$ cat config.mk
export PLATFORM = ihp-sg13g2
export DESIGN_NAME = instruction_phase_sequencer
export DESIGN_NICKNAME = d
export VERILOG_FILES = /design/src/rtl/instruction_phase_sequencer.sv
export SDC_FILE = /design/constraint.sdc
export NUM_CORES = 1
export LEC_CHECK = 0
export BUFFER_PORTS_ARGS = -buffer_cell sg13g2_buf_2
export CORE_MARGIN = 24
export CORE_UTILIZATION = 53
export CTS_CLUSTER_DIAMETER = 40
export CTS_CLUSTER_SIZE = 8
export DETAILED_ROUTE_END_ITERATION = 16
export PLACE_DENSITY = 0.82
export SYNTH_ARGS = -nofsm -noshare
export SYNTH_HDL_FRONTEND = slang
export SYNTH_SLANG_ARGS = --single-unit
$ cat constraint.sdc
create_clock -name clk -period 1.4 [get_ports clk]
set_input_delay 0.14 -clock clk [delete_from_list [all_inputs] [get_ports clk]]
set_output_delay 0.14 -clock clk [all_outputs]
set_load 0.01 [all_outputs]
$ cat src/rtl/instruction_phase_sequencer.sv
// One-hot instruction phase sequencer with run/idle, stall,
// flush, multi-cycle execute hold and a retired-instruction counter.
module instruction_phase_sequencer #(
   parameter int PHASES     = 4,
   parameter int EXEC_PHASE = 2,
   parameter int CYC_W      = 4,
   parameter int CNT_W      = 16
) (
   input  logic              clk,
   input  logic              reset,
   input  logic              run,
   input  logic              stall,
   input  logic              flush,
   input  logic [CYC_W-1:0]  ext_cycles,
   output logic [PHASES-1:0] phase,
   output logic              fetch,
   output logic              decode,
   output logic              execute,
   output logic              commit,
   output logic              busy,
   output logic              instr_done,
   output logic [CNT_W-1:0]  instr_count
);

   localparam int P_W = (PHASES > 2) ? $clog2(PHASES) : 1;
   localparam logic [P_W-1:0] LP_EXEC = P_W'(EXEC_PHASE);
   localparam logic [P_W-1:0] LP_PRE  = P_W'(EXEC_PHASE - 1);
   localparam logic [P_W-1:0] LP_LAST = P_W'(PHASES - 1);

   typedef enum logic {
      S_IDLE,
      S_RUN
   } state_t;

   state_t             r_state;
   state_t             w_state_nxt;
   logic [P_W-1:0]     r_p;
   logic [P_W-1:0]     w_p_nxt;
   logic [CYC_W-1:0]   r_wait;
   logic [CYC_W-1:0]   w_wait_nxt;
   logic [CNT_W-1:0]   r_cnt;
   logic [CNT_W-1:0]   w_cnt_nxt;
   logic [PHASES-1:0]  w_phase;
   logic               w_commit;

   // State, phase index, execute hold counter and retire counter
   always_ff @(posedge clk or negedge reset) begin
      if (!reset) begin
         r_state <= S_IDLE;
         r_p     <= '0;
         r_wait  <= '0;
         r_cnt   <= '0;
      end else begin
         r_state <= w_state_nxt;
         r_p     <= w_p_nxt;
         r_wait  <= w_wait_nxt;
         r_cnt   <= w_cnt_nxt;
      end
   end

   // Next state: flush beats stall beats execute hold beats advance
   always_comb begin
      w_state_nxt = r_state;
      w_p_nxt     = r_p;
      w_wait_nxt  = r_wait;
      w_cnt_nxt   = r_cnt;
      unique case (r_state)
         S_IDLE: begin
            if (run) begin
               w_state_nxt = S_RUN;
               w_p_nxt     = '0;
               w_wait_nxt  = '0;
            end
         end
         S_RUN: begin
            if (flush) begin
               w_p_nxt    = '0;
               w_wait_nxt = '0;
               if (!run) w_state_nxt = S_IDLE;
            end else if (stall) begin
               w_p_nxt = r_p;
            end else if (r_p == LP_EXEC && r_wait != '0) begin
               w_wait_nxt = r_wait - CYC_W'(1);
            end else if (r_p != LP_LAST) begin
               w_p_nxt = r_p + P_W'(1);
               if (r_p == LP_PRE) w_wait_nxt = ext_cycles;
            end else begin
               w_cnt_nxt = r_cnt + CNT_W'(1);
               w_p_nxt   = '0;
               if (!run) w_state_nxt = S_IDLE;
            end
         end
         default: begin
            w_state_nxt = S_IDLE;
         end
      endcase
   end

   // One-hot phase decode; all-zero while idle
   always_comb begin
      w_phase = '0;
      for (int i = 0; i < PHASES; i++) begin
         w_phase[i] = (r_state == S_RUN) && (r_p == P_W'(i));
      end
   end

   assign w_commit    = w_phase[PHASES-1];
   assign phase       = w_phase;
   assign fetch       = w_phase[0];
   assign decode      = w_phase[1];
   assign execute     = w_phase[EXEC_PHASE];
   assign commit      = w_commit;
   assign busy        = |w_phase;
   assign instr_done  = w_commit & ~stall & ~flush;
   assign instr_count = r_cnt;

endmodule

# Word level (Yosys, flattened, before mapping)
# Index checks and enable logic that the tools add are counted.
# totals
reg_bits,23
inputBits,9
output_inout_bits,26
wordCells,53
# classes
add_sub_neg,3
eq_ne,9
muxes,19
n_bitwise,7
reduce_logical,11
# op_table
op,n
$mux 4,6
$add 16x1->16 const B,1
$mux 2,5
$ne 4x2->1 const B,2
$pmux 4 s2,1
$ne 3x3->1 const B,2
$logic_and 1x1->1,5
$mux 1,5
$not 1->1,5
$reduce_and 5->1,1
$eq 2x2->1 const B,2
$ne 2x2->1 const B,2
$pmux 2 s2,1
$reduce_and 4->1,1
$reduce_bool 4->1,1
$reduce_or 4->1,1
$sub 4x1->4 const B,1
$reduce_and 3->1,1
$add 2x1->2 const B,1
$and 1x1->1,2
$eq 2x1->1 const B,1
$logic_not 2->1,1
$pmux 1 s2,1

# Logic depth before layout (Yosys ltp)
# logic_depth
ltp_word,7
depth_mapped,6
mapped_depth_nobuf,5

# Worst setup path after synthesis
# Ideal clock, no wire load.
# synth_timing
path_kind,register to register
startpoint,register r_state
endpoint,register r_cnt[13] (netlist: instr_count[13])
arrival_time_ns,1.088
required_time_ns,1.276
slack_ns,0.188
path_stages_with_launch,6
path_buffers,0
cell_sequence,dfrbpq_1 nand2b_2 or4_1 nor4_2 nand4_1 xnor2_1
# synth_via
elab_chain_cells,1
# synth_lines
element,line_no,text
from (decl),35,state_t r_state;
from (signal assigned),54,r_state <= w_state_nxt;
$reduce_and 5->1 (no source line),--,
to (signal assigned),57,r_cnt <= w_cnt_nxt;
to (decl),41,logic [CNT_W-1:0] r_cnt;
# No other way between the ends.
# A chain may end at the register's enable or synchronous reset.

# Worst setup path after layout
# layout_timing
startpoint,register r_p[0]
endpoint,register r_cnt[13] (netlist: instr_count[13])
# layout_via
elab_chain_cells,4
elab_cells_between_ends,6
classes_between,2 x eq/ne; 2 x bitwise; 2 x reduce/logical
# layout_lines
element,line_no,text
from (decl),37,logic [P_W-1:0] r_p;
from (signal assigned),55,r_p <= w_p_nxt;
$eq 2x2->1,82,end else if (r_p == LP_EXEC && r_wait != '0) begin
$logic_and 1x1->1,82,
$not 1->1 (no source line),--,
$reduce_and 5->1 (no source line) (*),--,
# Mark *: on every way between the ends. The rest lies on a longest branch, timed or not.

==> results.json <==
{
  "status": "finished, final reports clean",
  "multi_input_area_mm2": 0.001011,
  "drive_gt1_frac": 0.2471,
  "fin_cells": 174,
  "die_h_um": 112.8,
  "dr_wl_metal3_um": 1731,
  "clk_latency_ns": 0.20,
  "wl_um": 4365,
  "syn_inst": 131,
  "die_area_mm2": 0.01272,
  "synth_area_leaders": "dfrbpq_1 (51%), xnor2_1 (6.5%), o21ai_1 (4.1%)",
  "start_util": 0.5718,
  "drv_fanout": 0,
  "wl_metal4_um": 133,
  "postCtsHoldBufs": 0,
  "setup_tns_ns": 0,
  "yosysMostFrequentCell": "dfrbpq_1",
  "cts_buffers": 5,
  "cellPowerDensity_mw_per_mm2": 476.3,
  "synth_top_area_share": 0.5065,
  "taps": 0,
  "htree_num_levels": 2,
  "synthesis.area_mm2": 0.002224,
  "syn_nets": 140,
  "portBuffers": 34,
  "yosysTopAreaCell": "dfrbpq_1",
  "fin_skew_ns": 0.008195,
  "max_freq_ghz": 0.7951,
  "vias": 1035,
  "clockBufferDepth": 2,
  "grt_pass1_vias": 1047,
  "yosys.cell_types.count": 27,
  "grt.overflow.total": 0,
  "ys_top_cells_by_count": "dfrbpq_1 (23), nand2_1 (12), nor2_1 (10), o21ai_1 (10), xnor2_1 (10)",
  "ff2ff_setup_slack_ns": 0.14,
  "ys_warn_count": 1,
  "fin_nets": 184,
  "clkTransAtPathRegs_ns": 0.07,
  "crit_chain": "nand2_2 > or4_1 > nor4_2 > nand4_1 > xnor2_1",
  "setup_viol": 0,
  "cts_tree": "done",
  "ys_seq_area_frac": 0.5065,
  "hold_violations": 0,
  "row_count": 16,
  "drc": 0,
  "drv_slew": 0,
  "crit_arrival_ns": 1.34,
  "drt_iter0_drc": 101,
  "routedWlPerCell_um": 25.09,
  "grt_max_degree": 9,
  "via_per_inst": 5.948,
  "wl_metal2_um": 2500,
  "rsz0062_at_grt": "false",
  "cts_root_buf": "buf_2",
  "p_leak_nw": 94.83,
  "critPathSlowestCell": "or4_1",
  "start_kind": "flop",
  "end_kind": "flop",
  "cpPeakStageDelay_ns": 0.28,
  "ys_ff_latch": 23,
  "synthFlopType": "dfrbpq_1",
  "clock-sinks": 23,
  "syn_avg_cell_area_um2": 16.98,
  "place_congestion": 0.4989,
  "fp.coreArea_mm2": 0.003890,
  "worst_ep_required_time_ns": 1.48,
  "dpl.cell_count": 168,
  "hpwl_um": 3607,
  "die_width_um": 112.8,
  "fin_crit_ns": 1.258,
  "seq_area_mm2": 0.001127,
  "cp_max_fo": 5,
  "vdd_ir_drop_max_uv": 5407,
  "antenna_found_initial": 0,
  "grt.total_usage": 0.05127,
  "slew_headroom": 0.8872,
  "ant_nets": 0,
  "hold_path.class": "in -> reg",
  "worst-setup-path-type": "reg -> reg",
  "period_share": 0.8984,
  "grt_pass1_wl_um": 7005,
  "maxCapViolations": 0,
  "antennaDiodeCount": 0,
  "io_pins": 35,
  "syn_to_final_growth_pct": 16.15,
  "tightestPinTransition_ns": 0.2828,
  "fill_cells": 197,
  "drt_first_pass_iters": 4
}
-- critical path: cells and delay by family, from the launching register on --
kind,cells,cell delay [ns]
flip-flops,1,0.22
XOR/XNOR,1,0.11
AND/OR/NAND/NOR,4,0.80
-- layout make-up --
cell class	count	area share
Sequential cell	23	0.4361
Inverter	4	0.008427
Clock inverter	1	0.002107
Clock buffer	5	0.01756
Multi-Input combinational cell	98	0.3912
Timing Repair Buffer	43	0.1447
-- what timing repair did --
item,in CTS,in global routing
hold endpoints to repair,0,0
endpoints found under the setup margin,0,1
resized for setup,0,1
setup buffers,0,0
-- state kept, by name, indices dropped and copies added (netlist names) --
name	cells
instr_count	16
r_wait	4
r_p	2
r_state	1
-- cell families after synthesis --
logic type / count (synthesis) / share of synthesized area
compound gates: 16 / 0.07012
xor+xnor: 16 / 0.1044
buf+inv: 10 / 0.04405
flops: 23 / 0.5065
simple gates: 66 / 0.2749
-- routing by layer --
metal,vias up,share of wire,global-route usage
Metal1,556,-,-
Metal2,452,0.57,0.1416
Metal3,27,0.40,0.07219
Metal4,0,0.030,0
Metal5,-,0,0
-- through the flow --
stage | hold slack (ns) | cell area, um2 | total power [mW] | setup slack [ns] | util
6_report | 0.09975 | 2584 | 1.231 | 0.1422 | 0.6642
5_1_grt | 0.08062 | 2584 | 1.277 | 0.04207 | 0.6642
4_1_cts | 0.08481 | 2573 | 1.238 | 0.1318 | 0.6614
3_5_place_dp | 0.2865 | 2522 | 1.044 | 0.1355 | 0.6483
3_3_place_gp | 0.2788 | 2522 | 1.039 | 0.1525 | 0.6483
2_1_floorplan | 0.2368 | 2224 | 1.001 | 0.1880 | -
-- placed cells by master (no fill, tap or decap), drive strengths merged --
| cell type | count |
|---|---|
| and3 | 1 |
| a21o | 2 |
| and2 | 3 |
| a22oi | 2 |
| xnor2 | 10 |
| or4 | 1 |
| nand3 | 9 |
| dfrbpq | 23 |
| nand2b | 7 |
| o21ai | 10 |
| a21oi | 2 |
| nor3 | 6 |
| nand4 | 5 |
| xor2 | 6 |
| nor2b | 4 |
| buf | 48 |
| nand2 | 13 |
| or2 | 1 |
| inv | 5 |
| nor2 | 10 |
| or3 | 1 |
| nor4 | 4 |
| and4 | 1 |
-- report_power, final --
group          switching [mW]  internal, mW  total, mW
sequential             0.0148         0.903      0.917
combinational          0.0607        0.0486      0.109
clock                   0.130        0.0735      0.204
-- path summary, 6_finish.rpt --
check,from,to,cells after the start
min in group asynchronous,reset,r_wait[1],1
min,ext_cycles[3],r_wait[3],3
max,r_p[0],instr_count[13],5
min reg2reg,instr_count[14],instr_count[14],1
max reg2reg,r_p[0],instr_count[13],5
max in group asynchronous,reset,instr_count[12],2
(Power assumes the default switching activity.)
